This design was run with a modified .lib file in place of the original IHP SG13G2 PDK's. Gate delays, capacitances and power were changed (see the excerpt below), so these are not the results of the original IHP SG13G2. The PDK's .lef, .gds and wire RC files are unchanged.

`src/rtl/tower_decoding_if.sv`:
```
// rtl/tower_decoding_if.sv - stream and status bundle for the tower decoder
//
// Purpose: groups the encoded-word input stream, the decoded-counter output
// stream and the sticky error flag of tower_decoding.
// Signals:
//   In_Data[31:0]     encoded word (bitmap or slice word)
//   In_Valid          In_Data is valid
//   In_Ready          decoder accepts In_Data this cycle
//   Out_Counter[31:0] reconstructed counter value
//   Out_Index[4:0]    index of Out_Counter
//   Out_Valid         Out_Counter/Out_Index are valid
//   Out_Ready         downstream accepts the output word
//   Out_Last          high with the counter at index NUM_COUNTER-1
//   Error             sticky format-error flag
// Modports: master = stream source/sink side, slave = decoder side.

interface tower_decoding_if;
  logic [31:0] In_Data;
  logic        In_Valid;
  logic        In_Ready;
  logic [31:0] Out_Counter;
  logic [4:0]  Out_Index;
  logic        Out_Valid;
  logic        Out_Ready;
  logic        Out_Last;
  logic        Error;

  modport master (
    output In_Data, In_Valid, Out_Ready,
    input  In_Ready, Out_Counter, Out_Index, Out_Valid, Out_Last, Error
  );

  modport slave (
    input  In_Data, In_Valid, Out_Ready,
    output In_Ready, Out_Counter, Out_Index, Out_Valid, Out_Last, Error
  );
endinterface

```
`src/rtl/tower_decoding.sv`:
```
// rtl/tower_decoding.sv - streaming decoder for the tower-encoded counter format
//
// Purpose: rebuilds a frame of NUM_COUNTER 32-bit counters from a word stream
// made of one presence bitmap followed by per-counter slice words (lowest
// slice first, bit 31 = continue). Counters leave in ascending index order.
// Ports:
//   Clk    clock, rising edge
//   Reset  synchronous active-high reset
//   bus    tower_decoding_if.slave (input stream, output stream, Error)
// Parameters:
//   NUM_COUNTER  counters per frame (1..32)
//   NUM_SLICE    maximum slices per counter (2 or 4), slice width 32/NUM_SLICE
//   THRESHOLD    smallest legal value of a counter present in the stream

module tower_decoding #(
  parameter int NUM_COUNTER = 10,
  parameter int NUM_SLICE   = 2,
  parameter int THRESHOLD   = 20
) (
  input logic             Clk,
  input logic             Reset,
  tower_decoding_if.slave bus
);

  localparam int          SLICE_W     = 32 / NUM_SLICE;
  localparam logic [1:0]  K_LAST      = 2'(NUM_SLICE - 1);
  localparam logic [4:0]  IDX_LAST    = 5'(NUM_COUNTER - 1);
  // Bits at or above NUM_COUNTER never get looked at; masking keeps the
  // register contents meaningful. For 32 counters the shift wraps to 0 and
  // the subtraction yields all ones.
  localparam logic [31:0] BITMAP_MASK = (32'd1 << NUM_COUNTER) - 32'd1;

  typedef enum logic [1:0] {
    S_HDR,
    S_SCAN,
    S_SLICE,
    S_EMIT
  } state_t;

  state_t      r_state;
  state_t      w_state_nxt;

  logic [31:0] r_bitmap;
  logic [4:0]  r_idx;
  logic [1:0]  r_k;
  logic [31:0] r_acc;
  logic        r_in_ready;
  logic [31:0] r_out_counter;
  logic [4:0]  r_out_index;
  logic        r_out_valid;
  logic        r_out_last;
  logic        r_error;

  logic [31:0] w_bitmap_nxt;
  logic [4:0]  w_idx_nxt;
  logic [1:0]  w_k_nxt;
  logic [31:0] w_acc_nxt;
  logic        w_in_ready_nxt;
  logic [31:0] w_out_counter_nxt;
  logic [4:0]  w_out_index_nxt;
  logic        w_out_valid_nxt;
  logic        w_out_last_nxt;
  logic        w_error_nxt;

  logic        w_in_fire;
  logic        w_out_fire;
  logic        w_cont;
  logic [31:0] w_payload;
  logic [4:0]  w_shift;
  logic [31:0] w_acc_merged;
  logic        w_is_last;
  logic        w_unused_bits;

  assign w_in_fire    = bus.In_Valid && r_in_ready;
  assign w_out_fire   = r_out_valid && bus.Out_Ready;
  assign w_cont       = bus.In_Data[31];
  assign w_payload    = 32'(bus.In_Data[SLICE_W-1:0]);
  assign w_shift      = 5'(r_k * SLICE_W);
  // Accumulator with the incoming slice placed at its layer position.
  assign w_acc_merged = r_acc | (w_payload << w_shift);
  assign w_is_last    = (r_idx == IDX_LAST);
  // Bits between the payload and the continue flag carry no information.
  assign w_unused_bits = ^bus.In_Data[30:SLICE_W];

  assign bus.In_Ready    = r_in_ready;
  assign bus.Out_Counter = r_out_counter;
  assign bus.Out_Index   = r_out_index;
  assign bus.Out_Valid   = r_out_valid;
  assign bus.Out_Last    = r_out_last;
  assign bus.Error       = r_error;

  always_ff @(posedge Clk) begin
    if (Reset) begin
      r_state <= S_HDR;
    end else begin
      r_state <= w_state_nxt;
    end
  end

  always_comb begin
    w_state_nxt       = r_state;
    w_bitmap_nxt      = r_bitmap;
    w_idx_nxt         = r_idx;
    w_k_nxt           = r_k;
    w_acc_nxt         = r_acc;
    w_out_counter_nxt = r_out_counter;
    w_out_index_nxt   = r_out_index;
    w_out_valid_nxt   = r_out_valid;
    w_out_last_nxt    = r_out_last;
    w_error_nxt       = r_error;

    case (r_state)
      S_HDR: begin
        if (w_in_fire) begin
          w_bitmap_nxt = bus.In_Data & BITMAP_MASK;
          w_idx_nxt    = 5'd0;
          w_state_nxt  = S_SCAN;
        end
      end

      S_SCAN: begin
        if (!r_bitmap[r_idx]) begin
          // Absent counter: emit a zero straight away.
          w_out_counter_nxt = 32'd0;
          w_out_index_nxt   = r_idx;
          w_out_valid_nxt   = 1'b1;
          w_out_last_nxt    = w_is_last;
          w_state_nxt       = S_EMIT;
        end else begin
          w_acc_nxt   = 32'd0;
          w_k_nxt     = 2'd0;
          w_state_nxt = S_SLICE;
        end
      end

      S_SLICE: begin
        if (w_in_fire) begin
          if (w_cont && (r_k != K_LAST)) begin
            w_acc_nxt = w_acc_merged;
            w_k_nxt   = r_k + 2'd1;
          end else begin
            // A continue flag on the top slice is a format error; the
            // layers beyond it are not read, so the next word starts the
            // following counter (or the next frame).
            w_out_counter_nxt = w_acc_merged;
            w_out_index_nxt   = r_idx;
            w_out_valid_nxt   = 1'b1;
            w_out_last_nxt    = w_is_last;
            if (w_cont || (w_acc_merged < 32'(THRESHOLD))) begin
              w_error_nxt = 1'b1;
            end
            w_state_nxt = S_EMIT;
          end
        end
      end

      S_EMIT: begin
        if (w_out_fire) begin
          w_out_valid_nxt = 1'b0;
          w_out_last_nxt  = 1'b0;
          if (w_is_last) begin
            w_state_nxt = S_HDR;
          end else begin
            w_idx_nxt   = r_idx + 5'd1;
            w_state_nxt = S_SCAN;
          end
        end
      end

      default: begin
        w_state_nxt = S_HDR;
      end
    endcase

    // Ready is registered so that it reads 0 during reset and always
    // matches the state the decoder is about to be in.
    w_in_ready_nxt = (w_state_nxt == S_HDR) || (w_state_nxt == S_SLICE);
  end

  always_ff @(posedge Clk) begin
    if (Reset) begin
      r_bitmap      <= 32'd0;
      r_idx         <= 5'd0;
      r_k           <= 2'd0;
      r_acc         <= 32'd0;
      r_in_ready    <= 1'b0;
      r_out_counter <= 32'd0;
      r_out_index   <= 5'd0;
      r_out_valid   <= 1'b0;
      r_out_last    <= 1'b0;
      r_error       <= 1'b0;
    end else begin
      r_bitmap      <= w_bitmap_nxt;
      r_idx         <= w_idx_nxt;
      r_k           <= w_k_nxt;
      r_acc         <= w_acc_nxt;
      r_in_ready    <= w_in_ready_nxt;
      r_out_counter <= w_out_counter_nxt;
      r_out_index   <= w_out_index_nxt;
      r_out_valid   <= w_out_valid_nxt;
      r_out_last    <= w_out_last_nxt;
      r_error       <= w_error_nxt;
    end
  end

endmodule

```
`src/flat_wrapper.sv`:
```
// flat-port wrapper written by rule: the top's interface ports become plain ports
module tower_decoding_flat 
#(
  parameter int NUM_COUNTER = 10,
  parameter int NUM_SLICE   = 2,
  parameter int THRESHOLD   = 20
)
  (Clk, Reset, bus_In_Data, bus_In_Valid, bus_Out_Ready, bus_In_Ready, bus_Out_Counter, bus_Out_Index, bus_Out_Valid, bus_Out_Last, bus_Error);
  tower_decoding_if bus_i ();
  input logic Clk;
  input logic Reset;
  input wire logic [$bits(bus_i.In_Data)-1:0] bus_In_Data;
  input wire logic [$bits(bus_i.In_Valid)-1:0] bus_In_Valid;
  input wire logic [$bits(bus_i.Out_Ready)-1:0] bus_Out_Ready;
  output wire logic [$bits(bus_i.In_Ready)-1:0] bus_In_Ready;
  output wire logic [$bits(bus_i.Out_Counter)-1:0] bus_Out_Counter;
  output wire logic [$bits(bus_i.Out_Index)-1:0] bus_Out_Index;
  output wire logic [$bits(bus_i.Out_Valid)-1:0] bus_Out_Valid;
  output wire logic [$bits(bus_i.Out_Last)-1:0] bus_Out_Last;
  output wire logic [$bits(bus_i.Error)-1:0] bus_Error;
  assign bus_i.In_Data = bus_In_Data;
  assign bus_i.In_Valid = bus_In_Valid;
  assign bus_i.Out_Ready = bus_Out_Ready;
  assign bus_In_Ready = bus_i.In_Ready;
  assign bus_Out_Counter = bus_i.Out_Counter;
  assign bus_Out_Index = bus_i.Out_Index;
  assign bus_Out_Valid = bus_i.Out_Valid;
  assign bus_Out_Last = bus_i.Out_Last;
  assign bus_Error = bus_i.Error;
  tower_decoding #(.NUM_COUNTER(NUM_COUNTER), .NUM_SLICE(NUM_SLICE), .THRESHOLD(THRESHOLD)) u_core (.Clk(Clk), .Reset(Reset), .bus(bus_i));
endmodule
```
`config.mk`:
```
export PLATFORM = ihp-sg13g2
export DESIGN_NAME = tower_decoding_flat
export DESIGN_NICKNAME = d
export VERILOG_FILES = /design/src/rtl/tower_decoding_if.sv /design/src/rtl/tower_decoding.sv /design/src/flat_wrapper.sv
export SDC_FILE = /design/constraint.sdc
export NUM_CORES = 1
export LEC_CHECK = 0
export BUFFER_PORTS_ARGS = -buffer_cell sg13g2_buf_1
export CAP_MARGIN = 20
export CORE_ASPECT_RATIO = 0.6
export CORE_MARGIN = 20
export CORE_UTILIZATION = 53
export CTS_BUF_LIST = sg13g2_buf_4 sg13g2_buf_8
export CTS_CLUSTER_DIAMETER = 120
export CTS_CLUSTER_SIZE = 4
export DETAILED_ROUTE_END_ITERATION = 8
export GPL_TIMING_DRIVEN = 1
export LIB_FILES = /design/modified/sg13g2_stdcell_typ_1p20V_25C.lib
export PLACE_DENSITY = 0.77
export SLEW_MARGIN = 20
export SYNTH_ARGS = -nofsm -noshare
export SYNTH_HDL_FRONTEND = slang
export SYNTH_SLANG_ARGS = --single-unit
```
`constraint.sdc`:
```
create_clock -name Clk -period 1 [get_ports Clk]
set_clock_uncertainty 0.2 [all_clocks]
set_input_delay 0.15 -clock Clk [delete_from_list [all_inputs] [get_ports Clk]]
set_output_delay 0.15 -clock Clk [all_outputs]
set_load 0.03 [all_outputs]
```
`ihp-sg13g2_excerpts/config.mk`:
```
# Some lines of ihp-sg13g2/config.mk
# The design's config.mk overrides what is set with ?=.
export DONT_USE_CELLS += \
sg13g2_lgcp_1 \
sg13g2_sighold \
sg13g2_slgcp_1 \
sg13g2_dfrbp_2
export CORE_MARGIN ?= 17.5
export PLACE_DENSITY ?= 0.65
export MIN_ROUTING_LAYER    ?= Metal2
export MAX_ROUTING_LAYER    ?= Metal5
```
`ihp-sg13g2_excerpts/tech.lef`:
```
# Some lines of ihp-sg13g2/lef/sg13g2_tech.lef
LAYER Metal2
  TYPE ROUTING ;
  DIRECTION VERTICAL ;
  PITCH 0.48 ;
  WIDTH 0.20 ;
END Metal2
LAYER Metal3
  TYPE ROUTING ;
  DIRECTION HORIZONTAL ;
  PITCH 0.42 ;
  WIDTH 0.20 ;
END Metal3
LAYER Metal4
  TYPE ROUTING ;
  DIRECTION VERTICAL ;
  PITCH 0.48 ;
  WIDTH 0.20 ;
END Metal4
LAYER Metal5
  TYPE ROUTING ;
  DIRECTION HORIZONTAL ;
  PITCH 0.42 ;
  WIDTH 0.20 ;
END Metal5
# Some lines of ihp-sg13g2/lef/sg13g2_stdcell.lef
SITE CoreSite
  CLASS CORE ;
  SIZE 0.48 BY 3.78 ;
END CoreSite
```
`ihp-sg13g2_excerpts/setRC.tcl`:
```
# Some lines of ihp-sg13g2/setRC.tcl
# kohm/um and pF/um, for estimates until the routed wires are extracted.
set_layer_rc -layer Metal2 -resistance 2.53519E-03 -capacitance 1.69121E-04
set_layer_rc -layer Metal3 -resistance 1.54329E-03 -capacitance 1.82832E-04
set_layer_rc -layer Metal4 -resistance 6.31424E-04 -capacitance 1.66454E-04
set_layer_rc -layer Metal5 -resistance 6.84051E-04 -capacitance 8.57431E-05
set_wire_rc -signal -resistance 2.07259E-03 -capacitance 1.73072E-04
set_wire_rc -clock -resistance 2.48603E-03 -capacitance 1.44812E-04
```
`ihp-sg13g2_excerpts/modified/cells.lib`:
```
/* modified .lib: these are not the original PDK's values */
/* Excerpt of the modified library that the flow read. It holds, for a selection of cell families,
   the type with the most total area after synthesis of run 1. It also covers part of the worst
   setup path after synthesis of run 1. Delay tables are given for some arcs of that path, cut to
   the rows and columns near its slews and loads. Of an arc's conditions, only those that set its
   delay on the path are kept. Further tables are examples, with their first few index points only.
   Other cells, attributes and tables are omitted. */
/* /design/modified/sg13g2_stdcell_typ_1p20V_25C.lib (modified) */
library (sg13g2_stdcell_typ_1p20V_25C) {
  delay_model : table_lookup;
  capacitive_load_unit (1,pf);
  leakage_power_unit : "1pW";
  time_unit : "1ns";
  voltage_unit : "1V";
  nom_voltage : 1.2;
  power_lut_template (POWER_7x7ds1) {
    variable_1 : input_transition_time;
    variable_2 : total_output_net_capacitance;
  }
  lu_table_template (TIMING_DELAY_7x7ds1) {
    variable_1 : input_net_transition;
    variable_2 : total_output_net_capacitance;
  }
  power_lut_template (passive_POWER_7x1ds1) {
    variable_1 : input_transition_time;
  }
  cell (sg13g2_a21oi_1) {
    area : 9.072;
    cell_leakage_power : 52.6594;
    pin (Y) {
      direction : "output";
      function : "!((A1*A2)+B1)";
    }
    pin (A1) {
      direction : "input";
      capacitance : 0.00265225;
    }
    pin (A2) {
      direction : "input";
      capacitance : 0.00268355;
    }
    pin (B1) {
      direction : "input";
      capacitance : 0.0025329;
    }
  }
  cell (sg13g2_a221oi_1) {
    area : 14.5152;
    pin (Y) {
      direction : "output";
      function : "!((A1*A2)+(B1*B2)+C1)";
      timing () {
        related_pin : "B2";
        timing_sense : negative_unate;
        timing_type : combinational;
        when : "(A1 * !A2 * B1 * !C1)";
        cell_rise (TIMING_DELAY_7x7ds1) {
          index_1 ("0.0186, 0.0966");
          index_2 ("0.001, 0.0234");
          values ( \
            "0.065475, 0.187209", \
            "0.0831229, 0.20593" \
          );
        }
      }
    }
    pin (A1) {
      direction : "input";
      capacitance : 0.00261056;
    }
    pin (A2) {
      direction : "input";
      capacitance : 0.00264217;
    }
    pin (B1) {
      direction : "input";
      capacitance : 0.00257359;
    }
    pin (B2) {
      direction : "input";
      capacitance : 0.00265812;
    }
    pin (C1) {
      direction : "input";
      capacitance : 0.00251319;
    }
  }
  cell (sg13g2_and2_1) {
    area : 9.072;
    cell_leakage_power : 123.849;
    pin (X) {
      direction : "output";
      function : "(A*B)";
      timing () {
        related_pin : "A";
        timing_sense : positive_unate;
        timing_type : combinational;
        cell_rise (TIMING_DELAY_7x7ds1) {
          index_1 ("0.0186, 0.0966, 0.174");
          index_2 ("0.001, 0.0234");
          values ( \
            "0.0503861, 0.102662", \
            "0.0748503, 0.127866", \
            "0.0909044, 0.144548" \
          );
        }
      }
    }
    pin (A) {
      direction : "input";
      capacitance : 0.0022883;
    }
    pin (B) {
      direction : "input";
      capacitance : 0.00228251;
    }
  }
  cell (sg13g2_buf_16) {
    area : 45.36;
    cell_leakage_power : 775.818;
    pin (X) {
      direction : "output";
      function : "A";
      timing () {
        related_pin : "A";
        timing_sense : positive_unate;
        timing_type : combinational;
        cell_rise (TIMING_DELAY_7x7ds1) {
          index_1 ("0.0186, 0.0966");
          index_2 ("0.001, 0.3744");
          values ( \
            "0.0302236, 0.0701687", \
            "0.0505494, 0.091139" \
          );
        }
      }
      internal_power () {
        related_pin : "A";
        rise_power (POWER_7x7ds1) {
          index_1 ("0.0186, 0.0966");
          index_2 ("0.001, 0.3744, 0.624");
          values ( \
            "0.0695851, 0.0774367, 0.07796", \
            "0.0684909, 0.0739406, 0.0757492" \
          );
        }
      }
    }
    pin (A) {
      direction : "input";
      capacitance : 0.0143219;
    }
  }
  cell (sg13g2_buf_4) {
    area : 14.5152;
    pin (X) {
      direction : "output";
      function : "A";
      timing () {
        related_pin : "A";
        timing_sense : positive_unate;
        timing_type : combinational;
        cell_rise (TIMING_DELAY_7x7ds1) {
          index_1 ("0.0186, 0.0966, 0.174");
          index_2 ("0.001, 0.0936");
          values ( \
            "0.0382659, 0.0790949", \
            "0.0607835, 0.102251", \
            "0.0767173, 0.11952" \
          );
        }
      }
    }
    pin (A) {
      direction : "input";
      capacitance : 0.00310981;
    }
  }
  cell (sg13g2_dfrbpq_1) {
    area : 48.9888;
    cell_leakage_power : 239.943;
    pin (Q) {
      direction : "output";
      function : "IQ";
      timing () {
        related_pin : "CLK";
        timing_sense : non_unate;
        timing_type : rising_edge;
        cell_rise (TIMING_DELAY_7x7ds1) {
          index_1 ("0.0186, 0.0966");
          index_2 ("0.001, 0.0234, 0.039");
          values ( \
            "0.0844085, 0.11964, 0.143031", \
            "0.104697, 0.140239, 0.163692" \
          );
        }
      }
    }
    pin (CLK) {
      direction : "input";
      capacitance : 0.00288047;
      internal_power () {
        rise_power (passive_POWER_7x1ds1) {
          index_1 ("0.0186, 0.0966, 0.174");
          values ( \
            "0.00629668, 0.00607648, 0.00609153" \
          );
        }
      }
    }
    pin (D) {
      direction : "input";
      capacitance : 0.0014764;
    }
    pin (RESET_B) {
      direction : "input";
      capacitance : 0.00529013;
    }
    ff (IQ,IQN) {
      clear : "RESET_B'";
      clocked_on : "CLK";
      next_state : "D";
    }
  }
  cell (sg13g2_inv_1) {
    area : 5.4432;
    cell_leakage_power : 27.7214;
    pin (Y) {
      direction : "output";
      function : "!(A)";
      timing () {
        related_pin : "A";
        timing_sense : negative_unate;
        timing_type : combinational;
        cell_rise (TIMING_DELAY_7x7ds1) {
          index_1 ("0.0186, 0.0966, 0.174");
          index_2 ("0.001, 0.0234");
          values ( \
            "0.0168631, 0.0696155", \
            "0.0326634, 0.104451", \
            "0.0405566, 0.132045" \
          );
        }
      }
    }
    pin (A) {
      direction : "input";
      capacitance : 0.00263805;
    }
  }
  cell (sg13g2_mux2_1) {
    area : 18.144;
    cell_leakage_power : 125.633;
    pin (X) {
      direction : "output";
      function : "(!S*A0)+(S*A1)";
      timing () {
        related_pin : "S";
        timing_sense : negative_unate;
        timing_type : combinational;
        when : "(A0 * !A1)";
        cell_fall (TIMING_DELAY_7x7ds1) {
          index_1 ("0.0186, 0.0966");
          index_2 ("0.001, 0.0234");
          values ( \
            "0.0942528, 0.139185", \
            "0.116955, 0.161838" \
          );
        }
      }
      internal_power () {
        related_pin : "S";
        rise_power (POWER_7x7ds1) {
          index_1 ("0.0186, 0.0966");
          index_2 ("0.001, 0.0234, 0.039");
          values ( \
            "0.00499222, 0.00520155, 0.00521668", \
            "0.00494199, 0.0051407, 0.00517282" \
          );
        }
      }
    }
    pin (A0) {
      direction : "input";
      capacitance : 0.00211322;
    }
    pin (A1) {
      direction : "input";
      capacitance : 0.0021923;
    }
    pin (S) {
      direction : "input";
      capacitance : 0.00383824;
    }
  }
  cell (sg13g2_nand3b_1) {
    area : 12.7008;
    cell_leakage_power : 96.8573;
    pin (Y) {
      direction : "output";
      function : "!(!A_N*B*C)";
      timing () {
        related_pin : "A_N";
        timing_sense : positive_unate;
        timing_type : combinational;
        cell_rise (TIMING_DELAY_7x7ds1) {
          index_1 ("0.0186, 0.0966");
          index_2 ("0.001, 0.0234, 0.039");
          values ( \
            "0.0389846, 0.084845, 0.115611", \
            "0.0627264, 0.109036, 0.139905" \
          );
        }
      }
    }
    pin (A_N) {
      direction : "input";
      capacitance : 0.00235591;
    }
    pin (B) {
      direction : "input";
      capacitance : 0.00315148;
    }
    pin (C) {
      direction : "input";
      capacitance : 0.00316923;
    }
  }
  cell (sg13g2_nor2_1) {
    area : 7.2576;
    pin (Y) {
      direction : "output";
      function : "!(A+B)";
      timing () {
        related_pin : "B";
        timing_sense : negative_unate;
        timing_type : combinational;
        cell_fall (TIMING_DELAY_7x7ds1) {
          index_1 ("0.0966, 0.174");
          index_2 ("0.001, 0.0234, 0.039");
          values ( \
            "0.0393088, 0.109001, 0.143044", \
            "0.0496347, 0.140283, 0.180351" \
          );
        }
      }
    }
    pin (A) {
      direction : "input";
      capacitance : 0.00243254;
    }
    pin (B) {
      direction : "input";
      capacitance : 0.00233525;
    }
  }
  cell (sg13g2_nor2b_1) {
    area : 9.072;
    cell_leakage_power : 92.4832;
    pin (Y) {
      direction : "output";
      function : "!(A+!B_N)";
    }
    pin (A) {
      direction : "input";
      capacitance : 0.00233878;
    }
    pin (B_N) {
      direction : "input";
      capacitance : 0.00181274;
    }
  }
  cell (sg13g2_o21ai_1) {
    area : 9.072;
    cell_leakage_power : 87.3816;
    pin (Y) {
      direction : "output";
      function : "!((A1+A2)*B1)";
      timing () {
        related_pin : "A2";
        timing_sense : negative_unate;
        timing_type : combinational;
        cell_rise (TIMING_DELAY_7x7ds1) {
          index_1 ("0.0186, 0.0966");
          index_2 ("0.001, 0.0234");
          values ( \
            "0.0555596, 0.205546", \
            "0.0835025, 0.239392" \
          );
        }
      }
    }
    pin (A1) {
      direction : "input";
      capacitance : 0.00289953;
    }
    pin (A2) {
      direction : "input";
      capacitance : 0.00287292;
    }
    pin (B1) {
      direction : "input";
      capacitance : 0.00276028;
    }
  }
  cell (sg13g2_or2_1) {
    area : 9.072;
    cell_leakage_power : 95.3628;
    pin (X) {
      direction : "output";
      function : "(A+B)";
      timing () {
        related_pin : "A";
        timing_sense : positive_unate;
        timing_type : combinational;
        cell_rise (TIMING_DELAY_7x7ds1) {
          index_1 ("0.0186, 0.0966, 0.174");
          index_2 ("0.001, 0.0234");
          values ( \
            "0.0315654, 0.068511", \
            "0.052377, 0.0896157", \
            "0.0657983, 0.103524" \
          );
        }
      }
    }
    pin (A) {
      direction : "input";
      capacitance : 0.00222187;
    }
    pin (B) {
      direction : "input";
      capacitance : 0.00206741;
    }
  }
  cell (sg13g2_tiehi) {
    area : 7.2576;
    cell_leakage_power : 45.2916;
    pin (L_HI) {
      direction : "output";
      function : "1";
    }
  }
  cell (sg13g2_xor2_1) {
    area : 14.5152;
    cell_leakage_power : 146.005;
    pin (X) {
      direction : "output";
      function : "(A^B)";
      timing () {
        related_pin : "A";
        timing_sense : non_unate;
        timing_type : combinational;
        cell_rise (TIMING_DELAY_7x7ds1) {
          index_1 ("0.0186, 0.0966, 0.174");
          index_2 ("0.001, 0.0234, 0.039");
          values ( \
            "0.0387593, 0.12584, 0.185482", \
            "0.0576441, 0.147686, 0.207522", \
            "0.069201, 0.166076, 0.226412" \
          );
        }
      }
    }
    pin (A) {
      direction : "input";
      capacitance : 0.00459622;
    }
    pin (B) {
      direction : "input";
      capacitance : 0.00410849;
    }
  }
}
```
The following results are with the modified .lib, not the original.
**The excerpt's cells in the synthesized netlist of run 1**

Instances and area:

| library cell | number | area of all instances (um2) |
|---|---|---|
| dfrbpq_1 | 92 | 4507.0 |
| mux2_1 | 32 | 580.6 |
| buf_16 | 10 | 453.6 |
| nand3b_1 | 33 | 419.1 |
| a21oi_1 | 46 | 417.3 |
| o21ai_1 | 40 | 362.9 |
| nor2b_1 | 33 | 299.4 |
| nor2_1 | 29 | 210.5 |
| and2_1 | 6 | 54.4 |
| a221oi_1 | 3 | 43.5 |
| xor2_1 | 3 | 43.5 |
| inv_1 | 4 | 21.8 |
| or2_1 | 2 | 18.1 |
| buf_4 | 1 | 14.5 |
| tiehi | 1 | 7.3 |
| types not in the excerpt (20) | 148 | 1495.0 |
| all cells | 483 | 8948.5 |

**Worst setup path after synthesis of run 1, arc by arc**

OpenSTA, ideal clock, no wires.

- Kind: reg-to-reg
- Launch clock arrival: 0.0000 ns

Arcs:

| library cell | timing arc | edge in and out | input slew (ns) | fanout | load capacitance (pF) | cell delay (ns) |
|---|---|---|---|---|---|---|
| dfrbpq_1 | CLK to Q | rise to rise | 0.0000 | 1 | 0.0146 | 0.1009 |
| buf_16 | A to X | rise to rise | 0.0374 | 9 | 0.0314 | 0.0384 |
| mux2_1 | S to X | rise to fall | 0.0122 | 1 | 0.0027 | 0.0958 |
| o21ai_1 | A2 to Y | fall to rise | 0.0233 | 3 | 0.0070 | 0.0977 |
| nor2_1 | B to Y | rise to fall | 0.1003 | 1 | 0.0026 | 0.0449 |
| a221oi_1 | B2 to Y | fall to rise | 0.0288 | 1 | 0.0032 | 0.0800 |
| buf_4 | A to X | rise to rise | 0.0675 | 4 | 0.0314 | 0.0659 |
| buf_16 | A to X | rise to rise | 0.0268 | 10 | 0.0480 | 0.0374 |
| buf_16 | A to X | rise to rise | 0.0142 | 10 | 0.0337 | 0.0326 |
| mux2_1 | S to X | rise to fall | 0.0120 | 1 | 0.0015 | 0.0933 |

- Data arrival time: 0.6868 ns
- Required time: 0.7362 ns
- Path slack: 0.0494 ns

The following results are with the modified .lib, not the original.
==> flow_metrics.tcl, run 1 <==
set metrics [dict create \
    area_fraction_in_and_or_nand_and_nor_cells_after_synthesis_pct 22.0 \
    max_cap_violations 0 \
    die_area_um2 29200 \
    grt_antenna_before_repair 0 \
    worstMarginPinSlew_ns 0.195 \
    tap-cell-count 0 \
    clock_tree.htree_level_count 4 \
    post_route_wl_um 20000 \
    outcome "complete, but fails checks" \
    timing.final.hold_violations 0 \
    whs_endpoint "u_core.r_acc[13]" \
    cts_buffer_depth 2 \
    finalSetupViolCount 36 \
    tritoncts "done" \
    place_worst_setup_slack_ns -0.0735 \
    final.setup.worst_slack_ns -0.0491 \
    maximum_number_of_pins_on_one_net_before_global_route_repair 17 \
    violations_in_the_final_reports "fanout limit, setup timing" \
    powerDensity_nw_per_um2 511 \
    fillerInstances 644 \
    reg2regPathDepth 11 \
    top_level_ports 77 \
    synth.ff_latch_count 92 \
    clkSinkCount 92 \
    cts_made_buffers 17 \
    number_of_detailed_routing_iterations_run_before_antenna_repair 4 \
    flow.area_growth_from_synthesis_pct 33.8 \
    cp_data_required_time_ns 0.83 \
    number_of_max_fanout_violations_in_the_final_report 1 \
    total_number_of_vias 4395 \
    maxSlewViolCount 0 \
    synth_xor_xnor_area_share_pct 0.487 \
    yosys_warnings 1 \
    clk_root_buffer_cell "sg13g2_buf_8" \
    die_w_um 208 \
    synth_comb_area_leader "simple AND/OR/NAND/NOR gates" \
    post_detailed_route_via_to_cell_ratio 5.66 \
    setup.worst_path.class "register to register" \
    hold_depth 2 \
    clock_latency_of_the_later_clocked_register_in_the_worst_skew_pair_ns 0.11 \
    slew_headroom_pct 92.2 \
    synth_compound_area_share_pct 10.9 \
    rr_endpoint "u_core.r_acc[12]" \
    synth.most_common_cell "sg13g2_dfrbpq_1" \
    worst_setup_hold_path_clk_slew_ns 0.02 \
    static-leakage-power_nw 227 \
    synth_area_leader_cell "sg13g2_dfrbpq_1" \
    total_routing_resource_utilization_after_global_routing_pct 8.92 \
    placement.io_buffers 61 \
    fp.dieH_um 141 \
    seq_area_frac_synth_pct 50.4 \
    hp-start "u_core.r_acc[13]" \
    drt.antenna.violating_nets 0 \
    worst_r2r_startpoint "u_core.r_idx[2]" \
    ir_drop_mv 11.0 \
    diodes 0 \
    fmaxAchievable_mhz 953 \
    synth_area_um2 8950 \
    core_region_area_um2 15800 \
    cp.arrival_ns 0.88 \
    post_drt_wl_per_cell_um 25.8 \
    yosys-mux-area-fraction_pct 6.49 \
    rows 25 \
    number_of_cells_produced_by_synthesis 483 \
    fin_tns_setup_ns -0.683 \
    netlist_top_cells_area "sg13g2_dfrbpq_1, sg13g2_mux2_1, sg13g2_buf_16, sg13g2_nand3b_1, sg13g2_a21oi_1" \
    final_layout_size_suffix_gt1_share_pct 10.8 \
    final_min_period_over_clock_period_pct 105 \
    period_needed_ns 1.05 \
    layout.nets 810 \
    first_global_vias 4494 \
    ff2ff_setup_slack_ns -0.05 \
    grt_pass1_wl_um 29800 \
    grt_setup_unrepaired "yes" \
    synth.lib_cells_used.distinct 35 \
    post_synth.cell_area_avg_um2 18.5 \
    ys.flop_type "sg13g2_dfrbpq_1" \
    drc_errors 0 \
    critPathMaxFanout 7 \
    setup.worst_path.start_class "register" \
    drt_iter0_markers 273 \
    global_route.overflow_total 0 \
    hpwlAfterDp_um 14300 \
    min_path_type "register to register" \
    synth_largest_type_area_fraction_pct 50.4 \
    crit_path_end_kind "register" \
    gp_routability_congestion 0.493 \
    starting_density_of_the_core_pct 56.5 \
    netlist_top_cells_count "sg13g2_dfrbpq_1, sg13g2_a21oi_1, sg13g2_o21ai_1" \
    p_total_mw 6.12 \
]
## what timing repair did
item,4_1_cts,5_1_grt
endpoints found under the hold margin,52,0
pin swaps,13,20
setup buffers,7,13
endpoints found under the setup margin,69,71
hold buffers,56,0
resized for setup,14,55
## state kept, by name, indices dropped and copies added (netlist names), 2 cells and up
name                    count
u_core.bus.Out_Index        5
u_core.r_acc               32
u_core.r_state              2
u_core.r_k                  2
u_core.bus.Out_Counter     32
u_core.r_bitmap            10
u_core.r_idx                5
## cell families (layout without fill, tap and decap cells)
kind of cell | count (synthesis) | in the layout
other cells | 1 | 92
flops | 92 | 92
compound gates | 101 | 101
buf+inv | 46 | 248
mux | 32 | 32
xor+xnor | 3 | 3
simple gates | 208 | 208
## worst max-delay path by stage
stage | slack, ns | end | startpoint | cells past startpoint
final | -0.05 | u_core.r_acc[12] | u_core.r_idx[2] | 11
after global routing | -0.10 | u_core.r_acc[6] | u_core.r_idx[2] | 12
after CTS | -0.007 | u_core.r_acc[17] | u_core.r_idx[2] | 9
after detailed placement | -0.07 | u_core.bus.Out_Counter[27] | u_core.r_idx[0] | 7
after global placement | -0.03 | u_core.bus.Out_Counter[29] | u_core.r_idx[3] | 7
after floorplan | 0.05 | u_core.r_acc[27] | u_core.r_idx[2] | 9
## power breakdown
group	switching, mW	internal, mW	total [mW]
clock	0.923	1.33	2.25
sequential	0.0250	2.90	2.93
combinational	0.445	0.502	0.947
## metal layers
layer	wire length, µm	part of all wire (%)	global-route usage, %
Metal5	76	0.38	0
Metal4	627	3.1	0
Metal3	9390	47	15.6
Metal2	9900	50	20.6
## layout make-up
class	instances	area, µm²	area share [%]
sequential	92	4510	37.7
timing repair buffer	222	2700	22.5
inverter	5	39.9	0.333
tie	92	668	5.58
multi-input combinational	344	3600	30.0
clock buffer	21	459	3.83
## placed cells by master, fill, tap and decap left out, types with 2 or more instances in the layout
master	count
sg13g2_buf_1	122
sg13g2_nor4_1	10
sg13g2_nor2b_2	2
sg13g2_buf_16	7
sg13g2_a22oi_1	3
sg13g2_a21oi_1	46
sg13g2_nand2b_1	31
sg13g2_buf_4	4
sg13g2_nor2_1	27
sg13g2_and3_1	2
sg13g2_and4_1	2
sg13g2_nand2_1	36
sg13g2_dlygate4sd3_1	56
sg13g2_dfrbpq_1	90
sg13g2_nand3b_1	33
sg13g2_nor2_2	5
sg13g2_nor2b_1	33
sg13g2_a221oi_1	3
sg13g2_tiehi	92
sg13g2_inv_1	4
sg13g2_dfrbpq_2	2
sg13g2_a21oi_2	5
sg13g2_nor3_1	2
sg13g2_xor2_1	3
sg13g2_and2_1	6
sg13g2_a21o_1	4
sg13g2_nor3_2	3
sg13g2_buf_2	20
sg13g2_nand4_1	3
sg13g2_o21ai_1	40
sg13g2_or2_1	2
sg13g2_buf_8	34
sg13g2_nand3_1	8
sg13g2_mux2_1	32
## through the flow
stage,cell area [µm²],std cells,utilization [%],hold slack (ns)
4_1_cts,11400,764,71.9,0.00249
3_3_place_gp,9890,680,62.5,-0.0442
6_report,12000,776,75.6,0.0128
5_1_grt,12000,776,75.6,0.0118
2_1_floorplan,9610,574,-,-0.0508
3_5_place_dp,9890,680,62.5,-0.0430
## critical path, cell delays in order, from the launching register on
cell and delay [ns]:
sg13g2_dfrbpq_2 0.10, sg13g2_buf_1 0.04, sg13g2_buf_8 0.04, sg13g2_nor2_2 0.05, sg13g2_buf_2 0.05, sg13g2_nand3_1 0.06
sg13g2_and3_1 0.07, sg13g2_a221oi_1 0.10, sg13g2_buf_2 0.08, sg13g2_buf_2 0.06, sg13g2_nand3b_1 0.06, sg13g2_o21ai_1 0.06
No activity file was read; power rests on OpenSTA's default activity.
==> run 2, diff against run 1 <==
- CELL_PAD_IN_SITES_DETAIL_PLACEMENT: unset -> 1
- CELL_PAD_IN_SITES_GLOBAL_PLACEMENT: unset -> 1
- CORE_UTILIZATION: 53 -> 43
- RECOVER_POWER: unset -> 25
The following results are with the modified .lib, not the original.
==> run 2 against run 1 <==
  * The run still ends with fanout limit, setup timing unresolved
  * Sequential share of layout area down 0.64 points
  * Combinational power increased by 9.8%
  * Clock power rose by 3%
  * Non-clock buffer count grew 13
  * Register-to-register slack worse by 0.02 ns
  * Sequential power hardly changed
  * Die area grew 17%
  * Fmax is 2.1% lower
  * Final area rose by 1.8%
  * Sequential cell count did not move
  * Wire length grew 16%
  * Total power is 2.7% higher
==> flow_metrics.tcl, run 2 (synthesis gave the netlist of run 1 again) <==
set metrics [dict create \
    finalSetupViolCount 62 \
    slew_headroom_pct 91.7 \
    die_w_um 226 \
    final_min_period_over_clock_period_pct 107 \
    maximum_number_of_pins_on_one_net_before_global_route_repair 17 \
    crit_path_end_kind "register" \
    die_area_um2 34300 \
    fp.dieH_um 152 \
    powerDensity_nw_per_um2 516 \
    top_level_ports 77 \
    post_detailed_route_via_to_cell_ratio 5.72 \
    tritoncts "done" \
    hpwlAfterDp_um 15500 \
    layout_commonest_cell "sg13g2_buf_1" \
    drt-metal2-wl_um 12400 \
    worst_setup_hold_path_clk_slew_ns 0.02 \
    layout.nets 823 \
    gp_routability_congestion 0.489 \
    metal3_wirelength_um 10100 \
    fin_tns_setup_ns -1.20 \
    fillerInstances 1275 \
    cp_data_required_time_ns 0.83 \
    reg2regPathDepth 11 \
    diodes 0 \
    final_cell_mix "sg13g2_buf_1, sg13g2_tiehi, sg13g2_dfrbpq_1" \
    rows 28 \
    outcome "complete, but fails checks" \
    grt_antenna_before_repair 0 \
    setup.worst_path.start_class "register" \
    clock_tree.htree_level_count 4 \
    critPathMaxFanout 8 \
    tap-cell-count 0 \
    max_stage_delay_ns 0.12 \
    period_needed_ns 1.07 \
    drt.antenna.violating_nets 0 \
    final_layout_size_suffix_gt1_share_pct 10.9 \
    static-leakage-power_nw 328 \
    placement.io_buffers 61 \
    clkSinkCount 92 \
    clock_latency_of_the_later_clocked_register_in_the_worst_skew_pair_ns 0.11 \
    grt_pass1_wl_um 32700 \
    wl_metal4_um 691 \
    global_route.overflow_total 0 \
    flow.area_growth_from_synthesis_pct 36.2 \
    drt_iter0_markers 297 \
    min_path_type "register to register" \
    post_route_wl_um 23200 \
    starting_density_of_the_core_pct 45.5 \
    cts_buffer_depth 2 \
    first_global_vias 4800 \
    cts_made_buffers 17 \
    ir_drop_mv 13.4 \
    number_of_max_fanout_violations_in_the_final_report 1 \
    maxSlewViolCount 0 \
    core_region_area_um2 19700 \
    max_cap_violations 0 \
    grt_setup_unrepaired "yes" \
    total_number_of_vias 4512 \
    final.setup.worst_slack_ns -0.0719 \
    total_routing_resource_utilization_after_global_routing_pct 8.27 \
    setup.worst_path.class "register to register" \
    hold_depth 2 \
    post_drt_wl_per_cell_um 29.4 \
    place_worst_setup_slack_ns -0.0445 \
    violations_in_the_final_reports "fanout limit, setup timing" \
    cp.arrival_ns 0.90 \
    drc_errors 0 \
    clk_root_buffer_cell "sg13g2_buf_8" \
    timing.critical_path.cells "buf_1 > nand2b_1 > o21ai_1 > buf_2 > nor2_1 > a221oi_1 > buf_4 > buf_8 > buf_8 > nand3b_1 > o21ai_1" \
    slowest_stage "sg13g2_o21ai_1" \
    number_of_detailed_routing_iterations_run_before_antenna_repair 4 \
    fmaxAchievable_mhz 933 \
    worstMarginPinSlew_ns 0.208 \
    timing.final.hold_violations 0 \
]
-- run 2: through the flow --
step | hold slack [ns] | area [µm²] | util [%] | cells | power [mW]
after floorplan | -0.0508 | 9610 | - | 574 | 3.47
after global placement | -0.0445 | 9910 | 50.4 | 682 | 3.51
after detailed placement | -0.0412 | 9910 | 50.4 | 682 | 3.53
after CTS | 0.000823 | 11400 | 57.9 | 764 | 5.94
after global routing | 0.00860 | 12200 | 62.0 | 789 | 6.52
final | 0.00246 | 12200 | 62.0 | 789 | 6.29
-- run 2: repair_timing --
action | CTS | global route
setup buffers | 5 | 25
setup endpoints to repair | 64 | 76
pin swaps | 6 | 27
gates resized for setup | 10 | 68
cloned | 0 | 0
hold buffers | 56 | 0
endpoints found under the hold margin | 49 | 0
-- run 2: layer usage --
layer / vias to the layer above / GRT usage (%) / part of all wire (%)
Metal1: 2260 / - / -
Metal2: 2140 / 20.0 / 53
Metal3: 112 / 13.7 / 44
Metal4: 0 / 0.0760 / 3.0
Metal5: - / 0 / 0
-- run 2: power by group --
group          internal (mW)  switching (mW)
Sequential              2.90          0.0334
Clock                   1.33           0.988
Combinational          0.559           0.481
Total                   4.79            1.50
-- run 2: worst paths after layout --
check	startpoint	to	slack (ns)
hold reg to reg	u_core.bus.Out_Counter[4]	u_core.bus.Out_Counter[4]	0.002
setup / recovery	u_core.r_idx[0]	u_core.r_acc[8]	-0.07
setup reg to reg	u_core.r_idx[0]	u_core.r_acc[8]	-0.07
hold / removal	u_core.bus.Out_Counter[4]	u_core.bus.Out_Counter[4]	0.002
-- run 2: layout make-up --
class | instances | area, µm² | area share, %
Multi-Input combinational cell | 344 | 3630 | 29.8
Clock buffer | 21 | 459 | 3.77
Sequential cell | 92 | 4510 | 37.0
Timing Repair Buffer | 235 | 2880 | 23.6
Tie cell | 92 | 668 | 5.48
Inverter | 5 | 39.9 | 0.328
-- run 2: worst max-delay path, delay by kind of cell, from the launching register on --
family	cells	cell delay [ns]
AND/OR/NAND/NOR	3	0.16
flip-flops	1	0.11
AO/OA/AOI/OAI	3	0.27
buffers and inverters	5	0.25
==> run 3, diff against run 2 <==
- TNS_END_PERCENT: unset -> 10
The following results are with the modified .lib, not the original.
==> run 3 against run 2 <==
  * The flow finishes with violations (hold timing, fanout limit, setup timing)
  * Global-route usage is 0.10 points higher
  * Utilization fell by 2.5 points
  * Sequential power about the same
  * First-iteration DRC count is 13% lower
  * Via count fell by 2.6%
  * Sequential share of layout area up 1.5 points
  * Critical path type unchanged
  * Register-to-register slack is essentially flat
  * Count of clock-buffer cells in the layout is the same
  * Non-clock buffer count shrank 16
  * Die area is the same
==> flow_metrics.tcl, run 3 (synthesis gave the netlist of run 1 again) <==
set metrics [dict create \
    outcome "complete, but fails checks" \
    violations_in_the_final_reports "hold timing, fanout limit, setup timing" \
    final.setup.worst_slack_ns -0.0617 \
    worst_setup_hold_path_clk_slew_ns 0.02 \
    critical_path.n_buffers_inverters 4 \
    core_region_area_um2 19700 \
    layout_commonest_cell "sg13g2_buf_1" \
    tritoncts "done" \
    number_of_detailed_routing_iterations_run_before_antenna_repair 4 \
    diodes 0 \
    first_global_vias 4808 \
    timing.critical_path.cells "mux2_1 > o21ai_1 > buf_2 > nor2_2 > a221oi_1 > buf_4 > buf_8 > buf_1 > nand3b_1 > o21ai_1" \
    maxSlewViolCount 0 \
    cp_data_required_time_ns 0.84 \
    post_detailed_route_via_to_cell_ratio 5.69 \
    cts_buffer_depth 2 \
    die_area_um2 34300 \
    p_total_mw 6.02 \
    placed_cells_incl_taps 682 \
    layout.nets 807 \
    cp.arrival_ns 0.90 \
    postLayoutCoreUtil_pct 59.5 \
    crit_path_end_kind "register" \
    total_routing_resource_utilization_after_global_routing_pct 8.37 \
    ir_drop_mv 7.87 \
    grt_setup_unrepaired "yes" \
    slowest_stage "sg13g2_o21ai_1" \
    final_cell_mix "sg13g2_buf_1, sg13g2_tiehi, sg13g2_dfrbpq_1" \
    clkSinkCount 92 \
    setup.worst_path.start_class "register" \
    setup.worst_path.class "register to register" \
    worstMarginPinSlew_ns 0.217 \
    rows 28 \
    post_route_wl_um 22000 \
    clk_root_buffer_cell "sg13g2_buf_8" \
    grt_pass1_wl_um 33000 \
    starting_density_of_the_core_pct 45.5 \
    cts_made_buffers 17 \
    timing.hold.ws_ns -0.00159 \
    clock_tree.htree_level_count 4 \
    path_delay_family "compound AO/OA/AOI/OAI gates" \
    fp.dieH_um 152 \
    timing.final.hold_violations 1 \
    critPathMaxFanout 8 \
    max_cap_violations 0 \
    final_min_period_over_clock_period_pct 106 \
    drt.antenna.violating_nets 0 \
    final_layout_size_suffix_gt1_share_pct 9.96 \
    maximum_number_of_pins_on_one_net_before_global_route_repair 17 \
    global_route.overflow_total 0 \
    post_drt_wl_per_cell_um 28.4 \
    fmaxAchievable_mhz 942 \
    hpwlAfterDp_um 15500 \
    flow.area_growth_from_synthesis_pct 30.7 \
    grt_antenna_before_repair 0 \
    static-leakage-power_nw 347 \
    period_needed_ns 1.06 \
    clock_latency_of_the_later_clocked_register_in_the_worst_skew_pair_ns 0.11 \
    finalSetupViolCount 70 \
    number_of_max_fanout_violations_in_the_final_report 1 \
    finish.cell_count_without_fillers 773 \
    path_common_cell "sg13g2_o21ai_1" \
    drc_errors 0 \
    slew_headroom_pct 91.3 \
    die_w_um 226 \
    tap-cell-count 0 \
    min_path_type "register to register" \
    powerDensity_nw_per_um2 515 \
    max_stage_delay_ns 0.13 \
    total_number_of_vias 4396 \
    placement.io_buffers 61 \
    gp_routability_congestion 0.489 \
    top_level_ports 77 \
    drt_iter0_markers 257 \
]
[run 3: changes by cell type in the layout (fill, tap and decap cells not counted), sizes merged]
cell  change
buf      -16
[run 3: worst paths after layout]
| kind | cells past startpoint | to | slack [ns] | start |
|---|---|---|---|---|
| worst max register to register | 10 | u_core.r_acc[10] | -0.06 | u_core.r_idx[2] |
| worst min-delay path | 2 | u_core.bus.Out_Counter[4] | -0.002 | u_core.bus.Out_Counter[4] |
| worst min register to register | 2 | u_core.bus.Out_Counter[4] | -0.002 | u_core.bus.Out_Counter[4] |
| worst max-delay path | 10 | u_core.r_acc[10] | -0.06 | u_core.r_idx[2] |
[run 3: through the flow]
stage | setup TNS, ns | cell area (µm²) | setup WS [ns]
after floorplan | 0 | 9610 | 0.0494
final | -2.17 | 11700 | -0.0617
after CTS | -0.00420 | 11400 | -0.00371
after global placement | -0.118 | 9910 | -0.0250
after detailed placement | -0.887 | 9910 | -0.0445
after global routing | -5.35 | 11700 | -0.107
[run 3: final cells by class]
| cell class | instances | area (µm²) |
|---|---|---|
| Multi-Input combinational cell | 344 | 3620 |
| Fill cell | 1307 | 7960 |
| Timing Repair Buffer | 219 | 2400 |
| Tie cell | 92 | 668 |
| Sequential cell | 92 | 4510 |
| Clock buffer | 21 | 459 |
| Inverter | 5 | 39.9 |
[run 3: routing by layer]
layer	wire [µm]	global-route usage, %
Metal5	0	0
Metal2	11500	20.1
Metal3	9980	14.0
Metal4	492	0.0760
[run 3: where the power goes]
group | internal [mW] | total [mW] | switching (mW)
registers | 2.90 | 2.93 | 0.0323
logic | 0.357 | 0.786 | 0.429
clock network | 1.33 | 2.30 | 0.975
[run 3: what timing repair did]
item | 4_1_cts | 5_1_grt
setup buffers | 4 | 11
endpoints found under the setup margin | 64 | 76
pin swaps | 6 | 13
resized for setup | 10 | 36
hold buffers | 56 | 0
hold endpoints to repair | 49 | 0
cloned | 0 | 0
[run 3: tightest hold or removal path: stages, from the launching register on]
cell and delay, ns:
sg13g2_dfrbpq_1 0.10, sg13g2_nand3b_1 0.04, sg13g2_o21ai_1 0.04
